**src/rtl/phase_sequencer.sv**
```systemverilog
`default_nettype none
// ============================================================================
// Module   : phase_sequencer
// Brief    : Generates NUM_PHASES non-overlapping one-hot phase enables, each
//            held for PHASE_CYCLES clocks. Runs continuous macro-cycles while
//            run=1, or exactly one macro-cycle per step pulse in step mode.
//            Optional single-step support is enabled by defining the macro
//            PHASE_SEQ_STEP_EN; without it step_mode/step are ignored.
// Revision : 1.0 - initial release
// ============================================================================
module phase_sequencer #(
    parameter int NUM_PHASES   = 4,
    parameter int PHASE_CYCLES = 1
) (
    input  logic                  clk,
    input  logic                  rst_n,
    input  logic                  run,
    input  logic                  step_mode,
    input  logic                  step,
    output logic [NUM_PHASES-1:0] phase_out,
    output logic [2:0]            phase_idx,
    output logic                  busy,
    output logic                  cycle_done,
    output logic [31:0]           macro_count
);

    typedef enum logic [0:0] {
        S_IDLE = 1'b0,
        S_RUN  = 1'b1
    } state_t;

    localparam logic [3:0]            c_sub_last   = 4'(PHASE_CYCLES - 1);
    localparam logic [2:0]            c_phase_last = 3'(NUM_PHASES - 1);
    localparam logic [NUM_PHASES-1:0] c_one        = NUM_PHASES'(1);

    state_t                  state_q, state_d;
    logic [2:0]              phase_q, phase_d;
    logic [3:0]              sub_q, sub_d;
    logic [NUM_PHASES-1:0]   phase_out_q, phase_out_d;
    logic [2:0]              phase_idx_q, phase_idx_d;
    logic                    busy_q, busy_d;
    logic                    cycle_done_q, cycle_done_d;
    logic [31:0]             macro_count_q, macro_count_d;

    logic                    w_step_mode;
    logic                    w_start;
    logic                    w_continue;
    logic                    w_run_d;

`ifdef PHASE_SEQ_STEP_EN
    assign w_step_mode = step_mode;
    assign w_start     = (run & ~step_mode) | (step & step_mode);
`else
    // Step support absent: behave as though step_mode is tied low.
    logic unused_step_inputs;
    assign unused_step_inputs = step_mode | step;
    assign w_step_mode        = 1'b0;
    assign w_start            = run;
`endif

    // Back-to-back macro-cycles only in free-running mode; sampled at boundary.
    assign w_continue = run & ~w_step_mode;

    // Next-state and next-output computation; outputs decoded before the flops.
    always_comb begin
        state_d = state_q;
        phase_d = phase_q;
        sub_d   = sub_q;
        case (state_q)
            S_IDLE: begin
                if (w_start) begin
                    state_d = S_RUN;
                    phase_d = 3'd0;
                    sub_d   = 4'd0;
                end
            end
            S_RUN: begin
                if (sub_q == c_sub_last) begin
                    sub_d = 4'd0;
                    if (phase_q == c_phase_last) begin
                        phase_d = 3'd0;
                        if (!w_continue) begin
                            state_d = S_IDLE;
                        end
                    end else begin
                        phase_d = phase_q + 3'd1;
                    end
                end else begin
                    sub_d = sub_q + 4'd1;
                end
            end
            default: begin
                state_d = S_IDLE;
                phase_d = 3'd0;
                sub_d   = 4'd0;
            end
        endcase

        w_run_d       = (state_d == S_RUN);
        phase_out_d   = w_run_d ? (c_one << phase_d) : '0;
        phase_idx_d   = w_run_d ? phase_d : 3'd0;
        busy_d        = w_run_d;
        // Last clock of the macro-cycle: flagged and counted together.
        cycle_done_d  = w_run_d && (phase_d == c_phase_last) && (sub_d == c_sub_last);
        macro_count_d = macro_count_q + {31'd0, cycle_done_d};
    end

    // State and output registers with asynchronous active-low clear.
    always_ff @(posedge clk or negedge rst_n) begin
        if (!rst_n) begin
            state_q       <= S_IDLE;
            phase_q       <= 3'd0;
            sub_q         <= 4'd0;
            phase_out_q   <= '0;
            phase_idx_q   <= 3'd0;
            busy_q        <= 1'b0;
            cycle_done_q  <= 1'b0;
            macro_count_q <= 32'd0;
        end else begin
            state_q       <= state_d;
            phase_q       <= phase_d;
            sub_q         <= sub_d;
            phase_out_q   <= phase_out_d;
            phase_idx_q   <= phase_idx_d;
            busy_q        <= busy_d;
            cycle_done_q  <= cycle_done_d;
            macro_count_q <= macro_count_d;
        end
    end

    assign phase_out   = phase_out_q;
    assign phase_idx   = phase_idx_q;
    assign busy        = busy_q;
    assign cycle_done  = cycle_done_q;
    assign macro_count = macro_count_q;

endmodule
`default_nettype wire

```
**config.mk**
```make
export PLATFORM = asap7
export DESIGN_NAME = phase_sequencer
export DESIGN_NICKNAME = d
export VERILOG_FILES = /design/src/rtl/phase_sequencer.sv
export SDC_FILE = /design/constraint.sdc
export NUM_CORES = 1
export LEC_CHECK = 0
export ABC_AREA = 1
export BUFFER_PORTS_ARGS = -buffer_cell BUFx2_ASAP7_75t_R
export CORE_ASPECT_RATIO = 1.75
export CORE_MARGIN = 2
export CORE_UTILIZATION = 30
export CORNER = WC
export DETAILED_ROUTE_END_ITERATION = 12
export HOLD_SLACK_MARGIN = 8.0
export REMOVE_ABC_BUFFERS = 1
export SLEW_MARGIN = 20
export SYNTH_ARGS = -nofsm -noshare
export SYNTH_HDL_FRONTEND = slang
export SYNTH_SLANG_ARGS = --single-unit
```
**constraint.sdc**
```tcl
# times in ps, capacitances in fF
create_clock -name clk -period 1160 [get_ports clk]
set_input_delay 232 -clock clk [delete_from_list [all_inputs] [get_ports clk]]
set_output_delay 232 -clock clk [all_outputs]
set_load 2 [all_outputs]
```
Word-level counts from Yosys, hierarchy flattened:

Cells that the tools add are included.

* flip-flop bits (word level): 48
* input port bits: 5
* output and inout port bits: 41
* logic and storage cells: 31

* add/sub/neg operators: 3
* equal/unequal tests: 2
* shift operators: 1
* multiplexer cells: 13
* bitwise gates (word level): 1
* reduce and logical (&&, ||, !) cells: 4

Operators with widths (number)
* 32-bit by 1-bit adder with 32-bit output: 1
* 3-bit 2-to-1 mux: 4
* 4-bit 2-to-1 mux: 3
* 4-bit zero test: 2
* 4-bit case mux with 2 select lines: 1
* 3-bit by 2-bit equality test with 1-bit output, second input constant: 2
* 3-bit case mux with 2 select lines: 1
* 4-bit by 1-bit adder with 4-bit output, second input constant: 1
* 1-bit by 3-bit left shift with 4-bit output, first input constant: 1
* 3-bit by 1-bit adder with 3-bit output, second input constant: 1
* 1-bit 2-to-1 mux: 3
* 1-bit logical AND: 2
* 1-bit case mux with 2 select lines: 1
* 1-bit inverter: 1

Logic depth before layout (Yosys ltp):

Gate-level depths: netlist (run 1).

* depth after elaboration: 8
* depth in mapped cells: 10

Worst setup path before layout (run 1):

OpenSTA, ideal clock, no wires.

* kind: input to register
* start: input port run
* end: register macro_count_q[22], in the netlist macro_count[22]
* arrival: 600.5 ps
* setup slack: 521.4 ps
* stages: 10
* cells stage by stage: BUFx6f > NAND2x2 > AND2x2 > INVx1 > NAND3x2 > NOR2x2 > NAND3x2 > NOR3x2 > NAND3x1 > XOR2x1

* longest elaborated chain between the ends: 7
* elaborated cells on any way between the ends: 13
* those cells by class: 1 x add/sub; 1 x eq/ne; 8 x mux; 3 x reduce/logical

Ends and longest elaborated chain
* start, declared: line 17 `input logic run,`
* 1-bit 2-to-1 mux: line 71, 82
* 1-bit 2-to-1 mux: line 80 `if (phase_q == c_phase_last) begin`
* 1-bit 2-to-1 mux: line 78 `if (sub_q == c_sub_last) begin`
* 1-bit case mux with 2 select lines: line 69 `case (state_q)`
* 1-bit logical AND: line 104 `cycle_done_d = w_run_d && (phase_d == c_phase_last) && (sub_d == c_sub_last);`
* 1-bit logical AND *: line 104
* 32-bit by 1-bit adder with 32-bit output *: line 105 `macro_count_d = macro_count_q + {31'd0, cycle_done_d};`
* via macro_count_d[22]: line 43 `logic [31:0] macro_count_q, macro_count_d;`
* end signal, assigned: line 127 `macro_count_q <= macro_count_d;`
* end, declared: line 43

The timed path passes the listed nets; every way through them passes the cells marked *.

Worst setup path after layout (run 1):

* start: input port run
* end: register macro_count_q[30], in the netlist macro_count[30]

Same word-level chain as after synthesis.

==> results of run 1 <==
## through the flow
step / util / hold slack, ps / cell area (um2) / setup WS (ps)
after floorplan: - / 86.62 / 42.14 / 547.0
after global placement: 0.3675 / 89.19 / 48.61 / 453.0
after detailed placement: 0.3675 / 90.71 / 48.61 / 449.3
after CTS: 0.3740 / 90.47 / 49.47 / 544.0
after global routing: 0.3740 / 92.23 / 49.47 / 529.4
final: 0.3740 / 90.71 / 49.47 / 549.7
## power breakdown
group | total, W | switching [W] | internal (W) | leakage, nW
clock network | 0.0000218 | 0.0000127 | 0.00000909 | 14.4
registers | 0.0000509 | 0.00000796 | 0.0000428 | 123
logic | 0.0000525 | 0.0000307 | 0.0000215 | 353
## flip-flops by register name (all words and copies together), names as in the netlist
register,cells
macro_count,32
busy,1
phase_out,4
cycle_done,1
phase_q,3
sub_q,4
phase_idx,3
## synthesized netlist by cell type (all sizes together)
cell type / count
AND2: 15
AND3: 17
AND4: 7
AND5: 5
AO21: 2
AOI21: 5
BUF: 5
DFFASRHQN: 48
INV: 55
NAND2: 22
NAND3: 13
NOR2: 14
NOR3: 9
OA21: 1
OAI21: 3
OR2: 1
OR3: 6
OR4: 2
OR5: 1
TIEHI: 1
XOR2: 31
## worst paths after layout
check	end	start	slack, ps
setup / recovery	macro_count[30]	run	550
hold / removal	macro_count[30]	macro_count[30]	91
setup reg to reg	macro_count[30]	busy	566
hold reg to reg	macro_count[30]	macro_count[30]	91
max in group asynchronous	macro_count[29]	rst_n	825
min in group asynchronous	sub_q[0]	rst_n	155
## area by class of cell
class | instances | area [um2]
fillers | 705 | 82.80
repair buffers | 44 | 3.208
well taps | 112 | 3.266
multi-input cells | 154 | 19.38
flip-flops and latches | 48 | 18.20
clock buffers | 6 | 0.6853
clock inverters | 2 | 0.1750
tie cells | 48 | 2.100
inverters | 55 | 2.464
## cells by family after synthesis
logic type	Yosys count
AOI/OAI and AO/OA	11
xor gates and xnor gates	31
buffers and inverters	60
DFF	48
other	1
and+or+nand+nor	112
## layer usage
layer / routed length (um) / vias to the layer above / track usage
M6: 0 / 0 / 0
M2: 278 / 1405 / 0.07330
M5: 33 / 0 / 0.01661
M1: - / 944 / -
M4: 51 / 31 / 0.01403
M3: 418 / 86 / 0.08425
M7: 0 / - / 0
## worst max-delay path: stages
cell and delay (ps):
BUFx2 42, NAND2x2 31, AND2x2 40, INVx1 20
NAND3x2 33, NOR2x2 29, NAND3x2 80, NOR3x2 70
NAND3x1 41, XOR2x1 38
==> results.py, run 1 <==
metrics = {
    "outcome": {
        "outcome": "finished, final reports clean",
    },
    "finish": {
        "syn2layout_area_growth_pct": 21.44,
        "layout_common_cells": "INVx1, DFFASRHQNx1, TIEHIx1",
        "fin_nets": 361,
        "insertedDiodeCount": 0,
        "drive_gt1_frac": 0.3165,
        "stdcell_count": 469,
        "final_common_cell": "INVx1",
    },
    "route": {
        "drtIter0Drc": 31,
        "wl_per_cell_um": 1.667,
        "viasPerCell": 5.258,
        "num_vias": 2466,
        "dr.pass1.iters": 4,
        "antenna_left": 0,
        "drt_drc_violations_left": 0,
        "routed_wl_um": 782,
    },
    "synth": {
        "synth.area.top_cells": "DFFASRHQNx1, XOR2x2, INVx1, NAND3x1, NAND2x1",
        "yosys.area.top_type": "DFFASRHQNx1",
        "synth_comb_area_leader": "simple AND/OR/NAND/NOR gates",
        "synth-warning-count": 1,
        "yosys.area_share.simple": 0.3228,
        "synth-xor-area-share": 0.1231,
        "synth_cell_type_count": 30,
        "synthAdderAreaFrac": 0,
        "postSynthCellCount": 263,
        "avgSynthCellArea_um2": 0.1549,
        "synth_compound_area_frac": 0.02971,
        "syn-cell-area_um2": 40.74,
        "synth_top_area_share": 0.4467,
        "synth-seq-cells": 48,
        "seq_area_frac_synth": 0.4467,
    },
    "min_path": {
        "hold_path_class": "flop to flop",
        "whs_path_depth": 1,
    },
    "setup_path": {
        "crit_type": "primary input to flop",
        "reg2reg_depth": 9,
        "path_max_fanout": 9,
        "end_kind": "flop",
        "worstPathRequired_ps": 1214,
        "crit_arrival_ps": 664,
        "critPathLaunchType": "primary input",
    },
    "placement": {
        "gp_congestion": 0.5563,
        "dp.cells": 461,
        "io_buffers": 43,
        "dpl.hpwl_um": 640.9,
    },
    "floorplan": {
        "initial_core_util": 0.3080,
        "core_area_um2": 132.3,
        "die_w_um": 12.81,
        "num_io_pins": 46,
        "die_area_um2": 248.7,
        "fp.dieH_um": 19.41,
        "placementRows": 56,
    },
    "global_routing": {
        "grt_pass1_vias": 2481,
        "grt_overflow": 0,
        "grt.total_usage": 0.03889,
        "grt_first_pass_wirelength_um": 1252,
        "grt_max_degree": 32,
    },
    "timing": {
        "fin_worst_skew_ps": 6.923,
        "worstMarginPinSlew_ps": 213.9,
        "grt_setup_unrepaired": "false",
        "max_freq_mhz": 1639,
        "post-route-min-period_ps": 610.3,
        "drv_slew": 0,
        "setup_viol": 0,
        "relSlewSlack": 0.3317,
        "fin_setup_tns_ps": 0,
        "finalHoldViolations": 0,
        "timing.final.crit_share": 0.5261,
    },
    "clock_network": {
        "cts_hold_buf": 0,
        "ctsResizeCount": 0,
        "root_buffer": "BUFx4",
        "cts_buffer_depth": 2,
        "path_clk_slew_ps": 42,
        "postCtsSetupRepairBufs": 0,
        "cts_buffers": 5,
        "htree_levels": 2,
        "clk_latency_ps": 85,
        "cts_tree": "done",
        "cts.sinks": 48,
    },
    "pwr": {
        "power.leakage_nw": 490.5,
        "vdd.ir_drop.worst_mv": 0.6155,
        "p_total_w": 0.0001251,
        "powerDensity_nw_per_um2": 2529,
    },
    "job": {
        "maxCapViolations": 0,
    },
}
Note: power is estimated with default switching activity, not from simulation.
==> inputs of run 2 (changes only) <==
clock period = 570 ps   (was 1160 ps; I/O delays follow)
==> run 2 against run 1 <==
Against the previous run:
- via count shrank 0.57%
- largest power group unchanged
- worst setup slack worse by 520 ps
- flip-flop and latch count unchanged
- power rose by 110%
- clock power increased by 100%
- hold slack got worse by 26 ps
- count of clock-buffer cells in the layout up 1
- combinational power is 130% higher
- first-iteration DRC count grew 29%
- critical path type is now flop to flop
- sequential power up 93%
==> results.py, run 2 (synthesis results as in run 1) <==
metrics = {
    "route": {
        "dr_wl_m4_um": 55,
        "antenna_left": 0,
        "num_vias": 2452,
        "wl_m2_um": 278,
        "viasPerCell": 5.140,
        "wl_per_cell_um": 1.656,
        "dr.pass1.iters": 4,
        "drtIter0Drc": 40,
        "drt_drc_violations_left": 0,
        "routed_wl_um": 790,
        "dr_wl_m3_um": 426,
        "highest_layer": "M5",
    },
    "placement": {
        "gp_congestion": 0.5462,
        "dp.cells": 462,
        "dpl.hpwl_um": 650.3,
        "io_buffers": 43,
    },
    "timing": {
        "max_freq_mhz": 1862,
        "fin_worst_skew_ps": 8.050,
        "setup_viol": 0,
        "post-route-min-period_ps": 537.0,
        "relSlewSlack": 0.3019,
        "drv_slew": 0,
        "timing.final.crit_share": 0.9421,
        "holdWs_ps": 64.66,
        "worstMarginPinSlew_ps": 223.4,
        "grt_setup_unrepaired": "false",
        "finalHoldViolations": 0,
    },
    "finish": {
        "stdcell_count": 477,
        "syn2layout_area_growth_pct": 23.58,
        "drive_gt1_frac": 0.3315,
        "largest_register_ffs": 32,
        "final_common_cell": "INVx1",
        "fin_nets": 369,
        "finalCoreUtilization": 0.3806,
        "insertedDiodeCount": 0,
        "layout_common_cells": "INVx1, DFFASRHQNx1, TIEHIx1",
    },
    "clock_network": {
        "cts_buffer_depth": 2,
        "cts.sinks": 48,
        "htree_levels": 2,
        "path_clk_slew_ps": 40,
        "root_buffer": "BUFx4",
        "cts_tree": "done",
        "cts_buffers": 5,
        "clk_latency_ps": 85,
    },
    "setup_path": {
        "critPathLaunchType": "flop",
        "crit_arrival_ps": 594,
        "crit_type": "flop to flop",
        "path_max_fanout": 10,
        "worstPathRequired_ps": 627,
        "end_kind": "flop",
    },
    "outcome": {
        "outcome": "finished, final reports clean",
    },
    "min_path": {
        "hold_path_class": "primary input to async pin",
    },
    "floorplan": {
        "placementRows": 56,
        "num_io_pins": 46,
        "die_area_um2": 248.7,
        "core_area_um2": 132.3,
        "initial_core_util": 0.3080,
        "fp.dieH_um": 19.41,
        "die_w_um": 12.81,
    },
    "pwr": {
        "powerDensity_nw_per_um2": 5200,
        "p_total_w": 0.0002618,
        "vdd.ir_drop.worst_mv": 1.338,
        "power.leakage_nw": 510.7,
    },
    "job": {
        "maxCapViolations": 0,
    },
    "global_routing": {
        "grt_max_degree": 33,
        "grt_pass1_vias": 2461,
        "grt_overflow": 0,
        "grt.total_usage": 0.03961,
        "grt_first_pass_wirelength_um": 1261,
    },
}
## run 2: cell count changes in the layout (fill, tap and decap cells not counted), moves of 2 or more
cell / delta
BUFx6f: +3
INVx4: -2
BUFx3: +2
BUFx2: +3
## run 2: through the flow
stage               worst slack, ps  setup TNS, ps  area (um2)
CTS                           34.21              0       50.34
finish                        33.03              0       50.34
floorplan                     16.76              0       42.14
global route                  14.32              0       50.34
global placement             -14.35         -59.63       48.73
detailed placement           -18.29         -108.8       48.73
## run 2: metal layers
metal | vias to the layer above | GRT usage
M3 | 92 | 0.08730
M4 | 27 | 0.01450
M5 | 0 | 0.01518
M7 | - | 0
M2 | 1373 | 0.07423
M6 | 0 | 0
M1 | 960 | -
## run 2: final cells by class
cell class / count / area (um2)
clock buffer: 7 / 0.7873
clock inverter: 1 / 0.07290
fill: 693 / 81.93
inverter: 55 / 2.464
multi-input combinational: 154 / 19.38
sequential: 48 / 18.20
tap: 112 / 3.266
tie: 48 / 2.100
timing repair buffer: 52 / 4.082
## run 2: power by group
part / total, W / internal [W] / switching (W)
logic: 0.000119 / 0.0000492 / 0.0000694
clock network: 0.0000446 / 0.0000201 / 0.0000245
registers: 0.0000981 / 0.0000871 / 0.0000109
## run 2: what timing repair did
action | CTS | global route
hold buffers | 0 | 0
setup endpoints to repair | 18 | 0
gates resized for setup | 0 | 0
setup buffers | 7 | 0
## run 2: worst paths after layout
path / endpoint / startpoint / cells past startpoint / slack [ps]
setup / recovery: macro_count[31] / busy / 11 / 33
hold / removal: phase_q[0] / rst_n / 1 / 65
setup reg to reg: macro_count[31] / busy / 11 / 33
hold reg to reg: macro_count[26] / macro_count[26] / 1 / 88
max in group asynchronous: macro_count[14] / rst_n / 2 / 356
min in group clk: macro_count[26] / macro_count[26] / 1 / 88
## run 2: critical path, stage by stage (launching register included)
cell         delay, ps
DFFASRHQNx1         94
BUFx2               58
INVx4               34
AND2x2              39
AOI21x1             19
NAND2x1             34
NOR3x2              32
NAND3x2             38
BUFx3               44
NOR3x2              36
NAND3x1             39
XOR2x2              39
==> inputs of run 3 (changes only) <==
CTS_BUF_LIST = BUFx16f_ASAP7_75t_R   (was unset)
SETUP_SLACK_MARGIN = 15.0   (was unset)
==> run 3 against run 2 <==
Against the previous run:
- die area unchanged
- routed wire length decreased by 0.13%
- sequential share of layout area decreased by 0.59 points
- count of clock-buffer cells in the layout decreased by 2
- largest cell class unchanged
- register-to-register slack improved by 2 ps
- hold slack improved by 24 ps
- sequential power increased by 1%
- critical path depth unchanged
- core utilization increased by 0.63 points
- highest routed layer unchanged
- non-clock buffer count decreased by 1
- power increased by 13%
- fmax increased by 0.34%
==> results.py, run 3 (synthesis results as in run 1) <==
metrics = {
    "finish": {
        "fillers": 688,
        "insertedDiodeCount": 0,
        "layout_common_cells": "INVx1, DFFASRHQNx1, TIEHIx1",
        "design_area_um2": 51.18,
        "seq_area_um2": 18.20,
        "largest_register_ffs": 32,
        "final_common_cell": "INVx1",
        "multi_input_area_um2": 19.38,
        "syn2layout_area_growth_pct": 25.62,
        "drive_gt1_frac": 0.3269,
        "fin_nets": 368,
    },
    "setup_path": {
        "path_max_fanout": 10,
        "end_kind": "flop",
        "cp_common_cell": "NOR3x2",
        "critPathLaunchType": "flop",
        "critPathMaxStageDelay_ps": 85,
        "worstPathRequired_ps": 595,
        "crit_path_cell_trace": "BUFx2 -> INVx4 -> AND2x2 -> AOI21x1 -> NAND2x1 -> NOR3x2 -> NAND3x2 -> BUFx3 -> NOR3x2 -> NAND3x1 -> XOR2x2",
        "crit_arrival_ps": 560,
        "slowest_stage": "DFFASRHQNx1",
        "crit_type": "flop to flop",
        "reg2reg_depth": 11,
    },
    "timing": {
        "setup_viol": 0,
        "post-route-min-period_ps": 535.2,
        "timing.final.crit_share": 0.9389,
        "worstMarginPinSlew_ps": 223.0,
        "grt_setup_unrepaired": "false",
        "max_freq_mhz": 1869,
        "holdWs_ps": 88.79,
        "relSlewSlack": 0.3032,
        "fin_worst_skew_ps": 4.009,
        "finalHoldViolations": 0,
        "drv_slew": 0,
    },
    "global_routing": {
        "grt_max_degree": 33,
        "grt.total_usage": 0.03986,
        "grt_first_pass_wirelength_um": 1265,
        "grt_overflow": 0,
        "grt_pass1_vias": 2461,
    },
    "job": {
        "maxCapViolations": 0,
    },
    "clock_network": {
        "root_buffer": "BUFx16f",
        "cts.sinks": 48,
        "ctsResizeCount": 0,
        "cts_buffer_depth": 2,
        "cts_buffers": 5,
        "path_clk_slew_ps": 16,
        "cts_tree": "done",
        "clk_latency_ps": 57,
        "htree_levels": 2,
        "cts_hold_buf": 0,
    },
    "floorplan": {
        "core_area_um2": 132.3,
        "die_w_um": 12.81,
        "initial_core_util": 0.3080,
        "placementRows": 56,
        "fp.dieH_um": 19.41,
        "die_area_um2": 248.7,
        "num_io_pins": 46,
    },
    "placement": {
        "dpl.hpwl_um": 650.3,
        "post_dp_cell_area_um2": 48.73,
        "gp_congestion": 0.5462,
        "io_buffers": 43,
    },
    "route": {
        "highest_layer": "M5",
        "wl_m2_um": 273,
        "num_vias": 2442,
        "dr_wl_m3_um": 431,
        "viasPerCell": 5.130,
        "drtIter0Drc": 35,
        "routed_wl_um": 789,
        "dr.pass1.iters": 2,
        "drt_drc_violations_left": 0,
        "dr_wl_m4_um": 54,
        "wl_per_cell_um": 1.658,
        "antenna_left": 0,
    },
    "min_path": {
        "whs_path_depth": 1,
        "hold_path_class": "flop to flop",
    },
    "pwr": {
        "vdd.ir_drop.worst_mv": 2.045,
        "power.leakage_nw": 532.3,
        "powerDensity_nw_per_um2": 5757,
    },
    "outcome": {
        "outcome": "finished, final reports clean",
    },
}
run 3: worst paths after layout:
kind	startpoint	to	slack, ps
worst max-delay path	busy	macro_count[31]	35
worst min-delay path	macro_count[26]	macro_count[26]	89
worst max register to register	busy	macro_count[31]	35
worst min register to register	macro_count[26]	macro_count[26]	89
max in group asynchronous	rst_n	macro_count[14]	325
min in group asynchronous	rst_n	phase_q[0]	101
run 3: what timing repair did:
item / CTS / global route
hold endpoints to repair: 0 / 0
endpoints found under the setup margin: 27 / 12
pin swaps: 1 / 0
setup buffers: 4 / 2
run 3: per-stage QoR:
| step | instances | setup TNS, ps | worst slack, ps | total power (W) | utilization |
|---|---|---|---|---|---|
| 2_1_floorplan | 305 | 0 | 16.76 | 0.0001929 | - |
| 3_3_place_gp | 462 | -59.63 | -14.35 | 0.0002130 | 0.3684 |
| 3_5_place_dp | 462 | -108.8 | -18.29 | 0.0002143 | 0.3684 |
| 4_1_cts | 474 | 0 | 26.52 | 0.0002939 | 0.3847 |
| 5_1_grt | 476 | 0 | 17.07 | 0.0003063 | 0.3869 |
| 6_report | 476 | 0 | 34.84 | 0.0002946 | 0.3869 |
run 3: worst max-delay path: cells and delay by family (launching register included):
kind / cells / cell delay [ps]
AOI/OAI and AO/OA: 1 / 19
xor gates and xnor gates: 1 / 39
buffers and inverters: 3 / 136
DFF: 1 / 85
and+or+nand+nor: 6 / 218
run 3: per-layer routing:
metal	up-vias	GRT usage
M1	958	-
M2	1364	0.07408
M3	92	0.08777
M4	28	0.01450
M5	0	0.01613
M6	0	0
M7	-	0
run 3: final cells by class:
cell class | instances | share of cell area
well taps | 112 | 0.06382
repair buffers | 51 | 0.07806
tie cells | 48 | 0.04103
multi-input cells | 154 | 0.3786
flip-flops and latches | 48 | 0.3556
inverters | 55 | 0.04815
clock inverters | 3 | 0.003419
clock buffers | 5 | 0.03134
run 3: power breakdown:
group          total [W]  internal, W  switching, W
registers      0.0000991    0.0000881     0.0000109
logic           0.000118    0.0000482     0.0000692
clock network  0.0000777    0.0000485     0.0000291
total           0.000295     0.000185      0.000109
